`config.mk`:
```
export PLATFORM = ihp-sg13g2
export DESIGN_NAME = fu_issue_arbiter
export DESIGN_NICKNAME = d
export VERILOG_FILES = /design/src/rtl/fu_issue_arbiter_pkg.sv /design/src/rtl/fu_issue_arbiter_rr_priority_picker.sv /design/src/rtl/fu_issue_arbiter.sv
export SDC_FILE = /design/constraint.sdc
export NUM_CORES = 1
export LEC_CHECK = 0
export ABC_CLOCK_PERIOD_IN_PS = 3400
export BUFFER_PORTS_ARGS = -buffer_cell sg13g2_buf_1
export CAP_MARGIN = 20
export CORE_AREA = 18 18 166 169
export CTS_BUF_LIST = sg13g2_buf_8
export DETAILED_ROUTE_END_ITERATION = 6
export DIE_AREA = 0 0 184 187
export PLACE_DENSITY_LB_ADDON = 0.25
export RECOVER_POWER = 100
export SLEW_MARGIN = 5
export SYNTH_ARGS = -nofsm -noshare
export SYNTH_HDL_FRONTEND = slang
export SYNTH_SLANG_ARGS = --single-unit
```
`constraint.sdc`:
```
create_clock -name in_clk -period 3.4 [get_ports in_clk]
set_input_delay 0.34 -clock in_clk [delete_from_list [all_inputs] [get_ports in_clk]]
set_output_delay 0.34 -clock in_clk [all_outputs]
set_load 0.005 [all_outputs]
```
`src/rtl/fu_issue_arbiter_pkg.sv`:
```
// Shared widths and the issue-slot payload for the FU issue arbiter slice.
`ifndef GPR_SIZE
`define GPR_SIZE 32
`endif
`ifndef ROB_IDX_SIZE
`define ROB_IDX_SIZE 6
`endif
`ifndef RS_SIZE
`define RS_SIZE 4
`endif

package fu_issue_arbiter_pkg;

    localparam int unsigned GPR_W          = `GPR_SIZE;
    localparam int unsigned ROB_IDX_W      = `ROB_IDX_SIZE;
    localparam int unsigned RS_ENTRIES     = `RS_SIZE;
    localparam int unsigned NUM_RS_DEFAULT = 4;
    localparam int unsigned BUSY_W         = 16;

    typedef struct packed {
        logic [GPR_W-1:0]     op1;
        logic [GPR_W-1:0]     op2;
        logic [ROB_IDX_W-1:0] dst_rob_index;
        logic                 set_nzcv;
    } fu_issue_t;

endpackage

```
`src/rtl/fu_issue_arbiter_rr_priority_picker.sv`:
```
// Combinational round-robin picker: first requester at or after ptr, wrapping.
module rr_priority_picker #(
    parameter int unsigned N = 4
) (
    input  logic [N-1:0]                               req,
    input  logic [((N > 1) ? $clog2(N) : 1)-1:0]       ptr,
    output logic [N-1:0]                               grant,
    output logic [((N > 1) ? $clog2(N) : 1)-1:0]       winner,
    output logic                                       any
);

    localparam int unsigned PTR_W = (N > 1) ? $clog2(N) : 1;

    // Scan the upper segment [ptr, N-1] first, then fall back to [0, ptr-1].
    always_comb begin
        grant  = '0;
        winner = '0;
        any    = 1'b0;
        for (int i = 0; i < N; i++) begin
            if (!any && req[i] && (PTR_W'(i) >= ptr)) begin
                grant[i] = 1'b1;
                winner   = PTR_W'(i);
                any      = 1'b1;
            end
        end
        for (int i = 0; i < N; i++) begin
            if (!any && req[i]) begin
                grant[i] = 1'b1;
                winner   = PTR_W'(i);
                any      = 1'b1;
            end
        end
    end

endmodule

```
`src/rtl/fu_issue_arbiter.sv`:
```
// Round-robin arbiter sharing one FU among reservation stations via a single-entry issue register.
module fu_issue_arbiter
    import fu_issue_arbiter_pkg::*;
#(
    parameter int unsigned NUM_RS = NUM_RS_DEFAULT
) (
    input  logic                          in_clk,
    input  logic                          in_rst,
    input  logic [NUM_RS-1:0]             in_rs_req,
    input  logic [NUM_RS*GPR_W-1:0]       in_rs_op1_value,
    input  logic [NUM_RS*GPR_W-1:0]       in_rs_op2_value,
    input  logic [NUM_RS*ROB_IDX_W-1:0]   in_rs_dst_rob_index,
    input  logic [NUM_RS-1:0]             in_rs_set_nzcv,
    output logic [NUM_RS-1:0]             out_rs_grant,
    input  logic                          in_fu_ready,
    output logic                          out_fu_valid,
    output logic [GPR_W-1:0]              out_fu_op1,
    output logic [GPR_W-1:0]              out_fu_op2,
    output logic [ROB_IDX_W-1:0]          out_fu_dst_rob_index,
    output logic                          out_fu_set_nzcv,
    input  logic                          in_rob_is_mispred,
    output logic [BUSY_W-1:0]             out_busy_cycles
);

    localparam int unsigned PTR_W = (NUM_RS > 1) ? $clog2(NUM_RS) : 1;

    logic [PTR_W-1:0]  ptr;
    logic [PTR_W-1:0]  winner;
    logic [NUM_RS-1:0] pick_grant;
    logic              pick_any;
    logic              slot_free;
    logic              arb_en;
    logic              take;
    logic              valid_q;
    fu_issue_t         issue_q;
    fu_issue_t         sel;
    logic [BUSY_W-1:0] busy_q;

    rr_priority_picker #(
        .N (NUM_RS)
    ) u_picker (
        .req    (in_rs_req),
        .ptr    (ptr),
        .grant  (pick_grant),
        .winner (winner),
        .any    (pick_any)
    );

    // A consume and a new load may share a cycle, giving 1 op/cycle throughput.
    assign slot_free    = !valid_q || in_fu_ready;
    assign arb_en       = slot_free && !in_rob_is_mispred && !in_rst;
    assign take         = arb_en && pick_any;
    assign out_rs_grant = arb_en ? pick_grant : '0;

    // Winner's operand slice.
    always_comb begin
        sel = '0;
        for (int i = 0; i < NUM_RS; i++) begin
            if (winner == PTR_W'(i)) begin
                sel.op1           = in_rs_op1_value[i*GPR_W +: GPR_W];
                sel.op2           = in_rs_op2_value[i*GPR_W +: GPR_W];
                sel.dst_rob_index = in_rs_dst_rob_index[i*ROB_IDX_W +: ROB_IDX_W];
                sel.set_nzcv      = in_rs_set_nzcv[i];
            end
        end
    end

    // Issue register, RR pointer and stall counter; flush beats load beats drain.
    always_ff @(posedge in_clk) begin
        if (in_rst) begin
            valid_q <= 1'b0;
            issue_q <= '0;
            ptr     <= '0;
            busy_q  <= '0;
        end else begin
            if (in_rob_is_mispred) begin
                valid_q <= 1'b0;
            end else if (take) begin
                valid_q <= 1'b1;
                issue_q <= sel;
            end else if (in_fu_ready) begin
                valid_q <= 1'b0;
            end

            if (take) begin
                ptr <= (winner == PTR_W'(NUM_RS - 1)) ? '0 : winner + PTR_W'(1);
            end

            if (valid_q && !in_fu_ready && !in_rob_is_mispred && (busy_q != {BUSY_W{1'b1}})) begin
                busy_q <= busy_q + BUSY_W'(1);
            end
        end
    end

    assign out_fu_valid         = valid_q;
    assign out_fu_op1           = issue_q.op1;
    assign out_fu_op2           = issue_q.op2;
    assign out_fu_dst_rob_index = issue_q.dst_rob_index;
    assign out_fu_set_nzcv      = issue_q.set_nzcv;
    assign out_busy_cycles      = busy_q;

endmodule

```
==> key figures, run 1 <==
Run status
  • Status: finished with violations
  • Failing checks: max-fanout violations

Critical path
  • Arr. time, crit path: 2.17 ns
  • Crit-path most repeated cell: buf_1
  • Slowest stage delay, CP: 0.47 ns
  • Worst r2r path cells: 7
  • Worst-path cell chain: buf_1, buf_1, buf_1, a21o_1, a221oi_1, buf_1, buf_1, a221oi_1, a221oi_1
  • Crit start category: input port
  • Crit-path max FO: 8
  • Crit Path Category: in -> reg
  • Worst setup EP type: flop
  • Critical-path top delay cell: a221oi_1
  • Worst path required time: 3.48 ns

Power and ir drop
  • Pleak: 519 nW
  • Tot Pwr: 2.56 mW
  • Pwr dens: 179 nW/µm²
  • VDD IR max: 5.51 mV

Cells and area
  • N_diodes: 0
  • Fin nets: 1511
  • Area Growth Syn to Fin: 30.2%
  • Layout cell share with drive strength beyond 1: 1.55%

Timing
  • RSZ-0062 raised after global routing: false
  • Worst Clk Skew: 0.00321 ns
  • Period utilisation layout: 61.5%
  • Slew Viols, Final: 0
  • Final worst slack: 1.31 ns
  • Worst-margin pin slew: 0.579 ns
  • Rel. slew slack: 76.9%
  • Final min period: 2.09 ns
  • Setup Total Neg Slack: 0 ns
  • Hold Fails Final Rpt: 0
  • # setup viols final: 0
  • Maximum clock frequency: 478 MHz
  • Max-fanout violation count: 1

Clock tree
  • Clock slew at reported path FFs: 0.03 ns
  • CTS tree: done
  • CTS buffer count: 17
  • Clock latency on the worst-skew pair: 0.23 ns
  • Clock sinks: 90
  • CTS Buffer Depth: 2
  • Setup Fix Bufs, Post-CTS: 0
  • H-tree levels: 4
  • CTS resizes: 0
  • # hold bufs at CTS: 0
  • Root buf cell: buf_8

Synth
  • Average size of a mapped cell: 15.6 µm²
  • Top cells by count, synth: a21oi_1 (150), a221oi_1 (145), dfrbpq_1 (90)
  • Primary FF master, synth: dfrbpq_1
  • Mapped Cells: 706
  • Share of the synthesized area in the top cell type: 40.2%
  • Synth area leaders: dfrbpq_1 (40%), a221oi_1 (19%), a21oi_1 (12%)
  • Most frequent cell after synthesis: a21oi_1
  • Simple-gate share of the synthesized area: 10.9%
  • Largest family of logic cells by synthesized area: compound AO/OA/AOI/OAI gates
  • Mux cell area share after synthesis: 0%
  • Complex-gate fraction of the synthesized area: 32.5%
  • FF+latch count, synth: 90
  • Synth Warn #: 1
  • Yosys cell types: 31
  • Area share of xor/xnor cells in the synthesized design: 0.925%
  • Post-synthesis sequential area ratio: 40.2%
  • Yosys top cell by area: dfrbpq_1
  • Post-Syn Area: 11000 µm²

Floorplan
  • Io pins: 384
  • Die width: 184 µm
  • Die ar.: 34400 µm²
  • Row cnt: 39
  • Die Y: 187 µm
  • Core Region: 21700 µm²
  • Tap cells: 0
  • Starting Density: 50.5%

Placement
  • Port-buffer cells: 383
  • Dpl hpwl: 28700 µm
  • Post-placement setup slack: 1.08 ns
  • GPL Wtd Cong: 0.616

Drt
  • Wl on Metal2: 16700 µm
  • DR top layer: Metal5
  • Total Wirelength: 33400 µm
  • Detailed router's first-iteration violation count: 486
  • Routed Antenna Nets: 0
  • Via Count: 6960
  • Pre-antenna DRT Iters: 5
  • Residual DRC: 0
  • DR vias/cell: 5.69
  • Wirelength per Cell: 27.3 µm
  • Routed wl Metal4: 1330 µm
  • DR WL Metal3: 15300 µm

Global route
  • Global-route wire length before repair: 48800 µm
  • Largest net degree at the start of global routing: 17
  • GRT Total Usage: 12.6%
  • Number of global-route vias before repair: 7194
  • Grt total ovfl: 0
  • Initial antenna violation count: 0

Min path
  • HP Class: reg -> reg
  • Worst Hold Depth: 2

Flow run
  • Max_cap viols: 0
[layout make-up]
type                            instances  area [µm²]
Fill cell                            1168        7430
Multi-Input combinational cell        457        4850
Sequential cell                        90        4410
Timing Repair Buffer                  484        3510
Tie cell                               90         653
Inverter                               79         435
Clock buffer                           17         401
Clock inverter                          6        32.7
[state kept, by name, indices dropped and copies added (netlist names)]
register	cells
out_fu_op2	32
out_fu_valid	1
out_fu_dst_rob_index	6
ptr	2
out_fu_set_nzcv	1
out_busy_cycles	16
out_fu_op1	32
[metrics by stage]
| step | std cells | area [µm²] | hold slack [ns] | util, % |
|---|---|---|---|---|
| 2_1_floorplan | 795 | 11600 | 0.289 | - |
| 5_1_grt | 1223 | 14300 | 0.304 | 65.8 |
| 3_3_place_gp | 1200 | 13900 | 0.292 | 63.9 |
| 3_5_place_dp | 1200 | 13900 | 0.294 | 63.9 |
| 4_1_cts | 1223 | 14300 | 0.303 | 65.9 |
| 6_report | 1223 | 14300 | 0.302 | 65.8 |
[final timing paths]
check                                       to            from  slack, ns
worst max-delay path             out_fu_op2[0]    in_rs_req[2]       1.31
worst min register to register  out_fu_op1[21]  out_fu_op1[21]       0.30
worst min-delay path            out_fu_op1[21]  out_fu_op1[21]       0.30
worst max register to register   out_fu_op2[0]          ptr[1]       1.55
[cell families (layout without fill, tap and decap cells)]
group / Yosys count / count (layout)
AOI/OAI and AO/OA: 305 / 305
buffers and inverters: 158 / 586
and+or+nand+nor: 145 / 145
DFF: 90 / 90
xor gates and xnor gates: 7 / 7
other: 1 / 90
[metal layers]
| metal | vias to the layer above | GRT usage [%] |
|---|---|---|
| Metal2 | 3123 | 30.4 |
| Metal5 | - | 0.0512 |
| Metal3 | 196 | 20.6 |
| Metal1 | 3639 | - |
| Metal4 | 2 | 0.652 |
[report_power, final]
group	total (mW)	switching, mW	internal (mW)
combinational	0.389	0.231	0.158
clock	0.643	0.273	0.369
sequential	1.53	0.0199	1.51
[worst max-delay path, delay by kind of cell]
kind	cells	cell delay, ns
AO/OA/AOI/OAI	4	0.89
buffers and inverters	5	0.94
[placed cells by master, fill, tap and decap left out, drive strengths merged]
| cell type | synthesis | routed |
|---|---|---|
| nand4 | 3 | 3 |
| inv | 79 | 85 |
| nor3 | 14 | 14 |
| a221oi | 145 | 145 |
| nor4 | 1 | 1 |
| nand3 | 9 | 9 |
| xor2 | 4 | 4 |
| and3 | 2 | 2 |
| nand2 | 78 | 78 |
| a22oi | 2 | 2 |
| xnor2 | 3 | 3 |
| buf | 79 | 501 |
| a21oi | 150 | 150 |
| tiehi | 1 | 90 |
| nor2 | 17 | 17 |
| nor2b | 5 | 5 |
| nand2b | 3 | 3 |
| and2 | 4 | 4 |
| dfrbpq | 90 | 90 |
| or2 | 4 | 4 |
| o21ai | 5 | 5 |
| a21o | 3 | 3 |
| and4 | 1 | 1 |
| or3 | 4 | 4 |
Power figures use the tool's default switching activity.
==> run 2: changes to the inputs <==
Settings changed: ABC_CLOCK_PERIOD_IN_PS 3400 to 2000, CORE_AREA 18 18 166 169 to 18 18 171 174, DIE_AREA 0 0 184 187 to 0 0 189 192.
Clock period 3.4 ns to 2 ns, I/O delays scaled along.
==> run 2 against run 1 <==
Net effect:
- the flow still finishes with violations (max-fanout violations)
- count of clock-buffer cells in the layout is the same
- clock skew shrank 0.0012 ns
- non-clock buffer count grew 18
- global-route usage shrank 0.52 points
- clock power grew 70%
- critical endpoint is now out_rs_grant[1]
==> key figures, run 2 (same netlist as run 1, synthesis figures left out) <==
Run status
  • Status: finished with violations
  • Failing checks: max-fanout violations

Global route
  • Global-route wire length before repair: 49400 µm (+1.2%)
  • Grt total ovfl: 0 (unchanged)
  • Number of global-route vias before repair: 7146 (-0.67%)
  • Initial antenna violation count: 0 (unchanged)
  • GRT Total Usage: 12.1% (-0.52 points)
  • Largest net degree at the start of global routing: 17 (unchanged)

Drt
  • DR top layer: Metal5
  • Routed wl Metal4: 1070 µm (-20%)
  • Total Wirelength: 33600 µm (+0.67%)
  • Detailed router's first-iteration violation count: 474 (-2.5%)
  • Wirelength per Cell: 27.1 µm (-0.79%)
  • Wl on Metal2: 16800 µm (+0.58%)
  • Via Count: 7066 (+1.5%)
  • Routed Antenna Nets: 0 (unchanged)
  • Pre-antenna DRT Iters: 5 (unchanged)
  • DR vias/cell: 5.69 (about the same)
  • DR WL Metal3: 15700 µm (+2.7%)
  • Residual DRC: 0 (unchanged)

Clock tree
  • Setup Fix Bufs, Post-CTS: 0 (unchanged)
  • CTS resizes: 0 (unchanged)
  • Clock sinks: 90 (unchanged)
  • CTS Buffer Depth: 2 (unchanged)
  • # hold bufs at CTS: 0 (unchanged)
  • H-tree levels: 4 (unchanged)
  • CTS buffer count: 17 (unchanged)
  • Root buf cell: buf_8
  • CTS tree: done
  • Clock slew at reported path FFs: 0.03 ns (about the same)
  • Clock latency on the worst-skew pair: 0.23 ns (about the same)

Power and ir drop
  • Switching Share: 20.5% (-0.021 points)
  • VDD IR max: 7.53 mV (+37%)
  • Flop pwr share: 59.5% (-0.2 points)
  • Clock share of power: 24.9% (-0.2 points)
  • Cell Int Power: 3.47 mW (+70%)
  • Pwr dens: 302 nW/µm² (+69%)
  • Tot Pwr: 4.37 mW (+70%)
  • Gate power share: 15.6% (+0.4 points)
  • Pleak: 623 nW (+20%)
  • Switch Pwr: 0.893 mW (+70%)

Floorplan
  • Starting Density: 46.4% (-4.1 points)
  • Io pins: 384 (unchanged)
  • Die Y: 192 µm (+2.7%)
  • Tap cells: 0 (unchanged)
  • Die ar.: 36300 µm² (+5.5%)
  • Die width: 189 µm (+2.7%)
  • Core Region: 23700 µm² (+8.9%)
  • Row cnt: 41 (+5.1%)

Critical path
  • Worst Setup SP: ptr[1]
  • Worst r2r path cells: 8 (+1)
  • Worst path required time: 1.80 ns (-1.68 ns)
  • Arr. time, crit path: 1.56 ns (-0.61 ns)
  • Crit-path max FO: 8 (unchanged)
  • RR Startpoint: ptr[1]
  • Crit start category: flop
  • Worst setup EP type: primary output
  • Crit Path Category: reg -> out

Flow run
  • Max_cap viols: 0 (unchanged)

Cells and area
  • Commonest non-fill, non-tap cell in the layout: buf_1
  • N_diodes: 0 (unchanged)
  • Final core utilization: 61.1% (-4.7 points)
  • Area Growth Syn to Fin: 31.6%
  • Fin nets: 1529 (+1.2%)
  • Design Area, Final: 14500 µm² (+1.1%)
  • Layout cell share with drive strength beyond 1: 2.01% (+0.46 points)
  • Most frequent cells in the layout: buf_1 (495), a21oi_1 (150), a221oi_1 (145)

Min path
  • Worst Hold Depth: 3 (+1)
  • Min-delay src: in_rs_op1_value[1]
  • HP Class: in -> reg

Timing
  • Final min period: 1.76 ns
  • Slew Viols, Final: 0 (unchanged)
  • Period utilisation layout: 88.1%
  • # setup viols final: 0 (unchanged)
  • Worst-margin pin slew: 0.351 ns (-0.229 ns)
  • Rel. slew slack: 86.0% (+9.1 points)
  • Hold Fails Final Rpt: 0 (unchanged)
  • RSZ-0062 raised after global routing: false
  • Setup Total Neg Slack: 0 ns (unchanged)
  • Maximum clock frequency: 568 MHz
  • Worst Clk Skew: 0.00202 ns (-0.00119 ns)
  • Max-fanout violation count: 1 (unchanged)

Placement
  • Placement Cell Area: 14100 µm² (+1.3%)
  • Dpl hpwl: 28800 µm (+0.31%)
  • Port-buffer cells: 383 (unchanged)
  • GPL Wtd Cong: 0.638 (+3.6%)
## run 2: cell count changes in the layout (fill, tap and decap cells not counted), sizes merged
cell,change
buf,+18
## run 2: path summary, 6_finish.rpt
check / to / slack [ns]
max: out_rs_grant[1] / 0.24
min: out_fu_op1[1] / 0.19
max reg2reg: out_fu_op1[16] / 0.45
min reg2reg: out_fu_op2[11] / 0.30
## run 2: power by group through the flow
| stage | Combinational (mW) | Sequential (mW) | Clock (mW) |
|---|---|---|---|
| 2_1_floorplan | 0.436 | 2.62 | 0 |
| 3_3_place_gp | 0.672 | 2.62 | 0 |
| 3_5_place_dp | 0.676 | 2.62 | 0 |
| 4_1_cts | 0.680 | 2.60 | 1.11 |
| 5_1_grt | 0.758 | 2.61 | 1.18 |
| 6_report | 0.680 | 2.60 | 1.09 |
## run 2: final cells by class
| class | count | area [µm²] |
|---|---|---|
| clock buffer | 17 | 401 |
| clock inverter | 6 | 32.7 |
| fill | 1350 | 9200 |
| inverter | 79 | 430 |
| multi-input combinational | 457 | 4850 |
| sequential | 90 | 4410 |
| tie | 90 | 653 |
| timing repair buffer | 502 | 3680 |
## run 2: critical path, stage by stage, from the launching register on
cell and delay, ns:
dfrbpq_1 0.23, a21o_1 0.13, a221oi_1 0.21, buf_1 0.27, buf_1 0.24, nor2b_1 0.14, buf_1 0.10
## run 2: routing by layer
layer,GRT usage (%),vias up
Metal1,-,3678
Metal2,29.6,3208
Metal3,19.9,178
Metal4,0,2
Metal5,0,-
## run 2: metrics by stage
step           worst slack, ns  instances  hold slack (ns)
2_1_floorplan            0.858        795            0.289
3_3_place_gp             0.369       1218            0.290
3_5_place_dp             0.343       1218            0.292
4_1_cts                  0.211       1241            0.169
5_1_grt                  0.101       1241            0.169
6_report                 0.239       1241            0.185
==> run 3: changes to the inputs <==
Settings changed: CORE_AREA 18 18 171 174 to 18 18 211 214, DIE_AREA 0 0 189 192 to 0 0 229 232.
==> run 3 against run 2 <==
Net effect:
- the run still ends with max-fanout violations unresolved
- fmax is 4.3% higher
- total power is 0.97% higher
- flip-flop and latch count stayed put
- register-to-register slack worse by 0.11 ns
- global-route usage fell by 3.3 points
- hold slack improved by 0.0017 ns
- critical endpoint is now out_rs_grant[3]
- largest cell class unchanged
==> key figures, run 3 (same netlist as run 1, synthesis figures left out) <==
Timing
  • Setup Total Neg Slack: 0 ns (unchanged)
  • Hold Fails Final Rpt: 0 (unchanged)
  • RSZ-0062 raised after global routing: false
  • Period utilisation layout: 84.4% (-3.7 points)
  • Final min period: 1.69 ns (-0.0732 ns)
  • Slew Viols, Final: 0 (unchanged)
  • Final worst slack: 0.312 ns (+0.0732 ns)
  • WHS: 0.187 ns (+0.00172 ns)
  • Maximum clock frequency: 592 MHz (+4.3%)
  • Rel. slew slack: 84.5% (-1.5 points)
  • Max-fanout violation count: 1 (unchanged)
  • Worst-margin pin slew: 0.389 ns (+0.0381 ns)
  • # setup viols final: 0 (unchanged)
  • Worst Clk Skew: 0.00427 ns (+0.00225 ns)

Cells and area
  • Area Growth Syn to Fin: 32.4%
  • Fin nets: 1535 (+0.39%)
  • Layout cell share with drive strength beyond 1: 2.33% (+0.31 points)
  • N_diodes: 0 (unchanged)
  • Design Area, Final: 14500 µm² (+0.54%)
  • Commonest non-fill, non-tap cell in the layout: buf_1
  • Most frequent cells in the layout: buf_1 (497), a21oi_1 (150), a221oi_1 (145)
  • Fin cells: 1247 (+0.48%)
  • Final core utilization: 39.2% (-22 points)

Drt
  • Total Wirelength: 36500 µm (+8.4%)
  • DR WL Metal3: 17700 µm (+13%)
  • DR top layer: Metal4
  • Wirelength per Cell: 29.2 µm (+7.9%)
  • DR vias/cell: 5.62 (-1.3%)
  • Detailed router's first-iteration violation count: 501 (+5.7%)
  • Wl on Metal2: 18100 µm (+7.5%)
  • Routed Antenna Nets: 0 (unchanged)
  • Via Count: 7007 (-0.83%)
  • Routed wl Metal4: 658 µm (-39%)
  • Residual DRC: 0 (unchanged)
  • Pre-antenna DRT Iters: 5 (unchanged)

Global route
  • Initial antenna violation count: 0 (unchanged)
  • Global-route wire length before repair: 52600 µm (+6.3%)
  • GRT Total Usage: 8.73% (-3.3 points)
  • Largest net degree at the start of global routing: 17 (unchanged)
  • Grt total ovfl: 0 (unchanged)
  • Number of global-route vias before repair: 7262 (+1.6%)

Critical path
  • Crit start category: input port
  • Crit-path max FO: 8 (unchanged)
  • Arr. time, crit path: 1.49 ns (-0.07 ns)
  • Crit Path Category: in -> out
  • Worst setup EP type: primary output
  • Reg-to-reg setup timing slack: 0.34 ns (-0.11 ns)
  • Worst path required time: 1.80 ns (about the same)

Clock tree
  • # hold bufs at CTS: 0 (unchanged)
  • Clock slew at reported path FFs: 0.03 ns (about the same)
  • H-tree levels: 4 (unchanged)
  • CTS resizes: 0 (unchanged)
  • Setup Fix Bufs, Post-CTS: 0 (unchanged)
  • CTS Buffer Depth: 2 (unchanged)
  • Clock sinks: 90 (unchanged)
  • CTS buffer count: 17 (unchanged)
  • Root buf cell: buf_8
  • Clock latency on the worst-skew pair: 0.23 ns (about the same)
  • CTS tree: done

Floorplan
  • Die width: 229 µm (+21%)
  • Die Y: 232 µm (+21%)
  • Row cnt: 51 (+24%)
  • Starting Density: 29.6% (-17 points)
  • Io pins: 384 (unchanged)
  • Tap cells: 0 (unchanged)
  • Core Region: 37100 µm² (+57%)
  • Die ar.: 53100 µm² (+46%)

Power and ir drop
  • Tot Pwr: 4.41 mW (+0.97%)
  • Pwr dens: 303 nW/µm² (+0.43%)
  • VDD IR max: 4.63 mV (-39%)
  • Pleak: 1440 nW (+130%)

Placement
  • Port-buffer cells: 383 (unchanged)
  • Placement Cell Area: 14200 µm² (+0.88%)
  • Dpl hpwl: 31200 µm (+8.3%)
  • Post-Place Cells: 1224 (+0.49%)
  • GPL Wtd Cong: 0.592 (-7.3%)
  • Post-placement setup slack: 0.257 ns (-0.0864 ns)

Min path
  • HP Class: in -> reg

Run status
  • Status: finished with violations
  • Failing checks: max-fanout violations

Flow run
  • Max_cap viols: 0 (unchanged)
run 3: cell types whose count changed in the layout (fill, tap and decap cells not counted), sizes merged:
cell and delta:
buf +6
run 3: worst paths after layout:
kind | startpoint | end | cells after the start
setup / recovery | in_rs_req[2] | out_rs_grant[3] | 8
hold / removal | in_rs_op1_value[24] | out_fu_op1[24] | 3
setup reg to reg | out_fu_valid | out_fu_op2[13] | 8
hold reg to reg | out_fu_dst_rob_index[5] | out_fu_dst_rob_index[5] | 2
run 3: power by group:
group	total [mW]	switching (mW)	internal (mW)
logic	0.697	0.411	0.286
clock network	1.11	0.482	0.628
registers	2.60	0.0340	2.57
run 3: cell type report:
type | instances | area [µm²]
Clock buffer | 17 | 401
Inverter | 79 | 435
Fill cell | 2500 | 22600
Timing Repair Buffer | 508 | 3750
Sequential cell | 90 | 4410
Multi-Input combinational cell | 457 | 4850
Tie cell | 90 | 653
Clock inverter | 6 | 32.7
run 3: worst max-delay path: stages:
cell and delay, ns:
buf_1 0.16, buf_1 0.18, or2_1 0.15, a221oi_1 0.17, buf_1 0.21, buf_1 0.19
nor2b_1 0.13, buf_1 0.09
run 3: per-layer routing:
| layer | global-route usage (%) | up-vias |
|---|---|---|
| Metal1 | - | 3694 |
| Metal2 | 20.0 | 3192 |
| Metal3 | 15.2 | 121 |
| Metal4 | 0.121 | 0 |
| Metal5 | 0 | - |
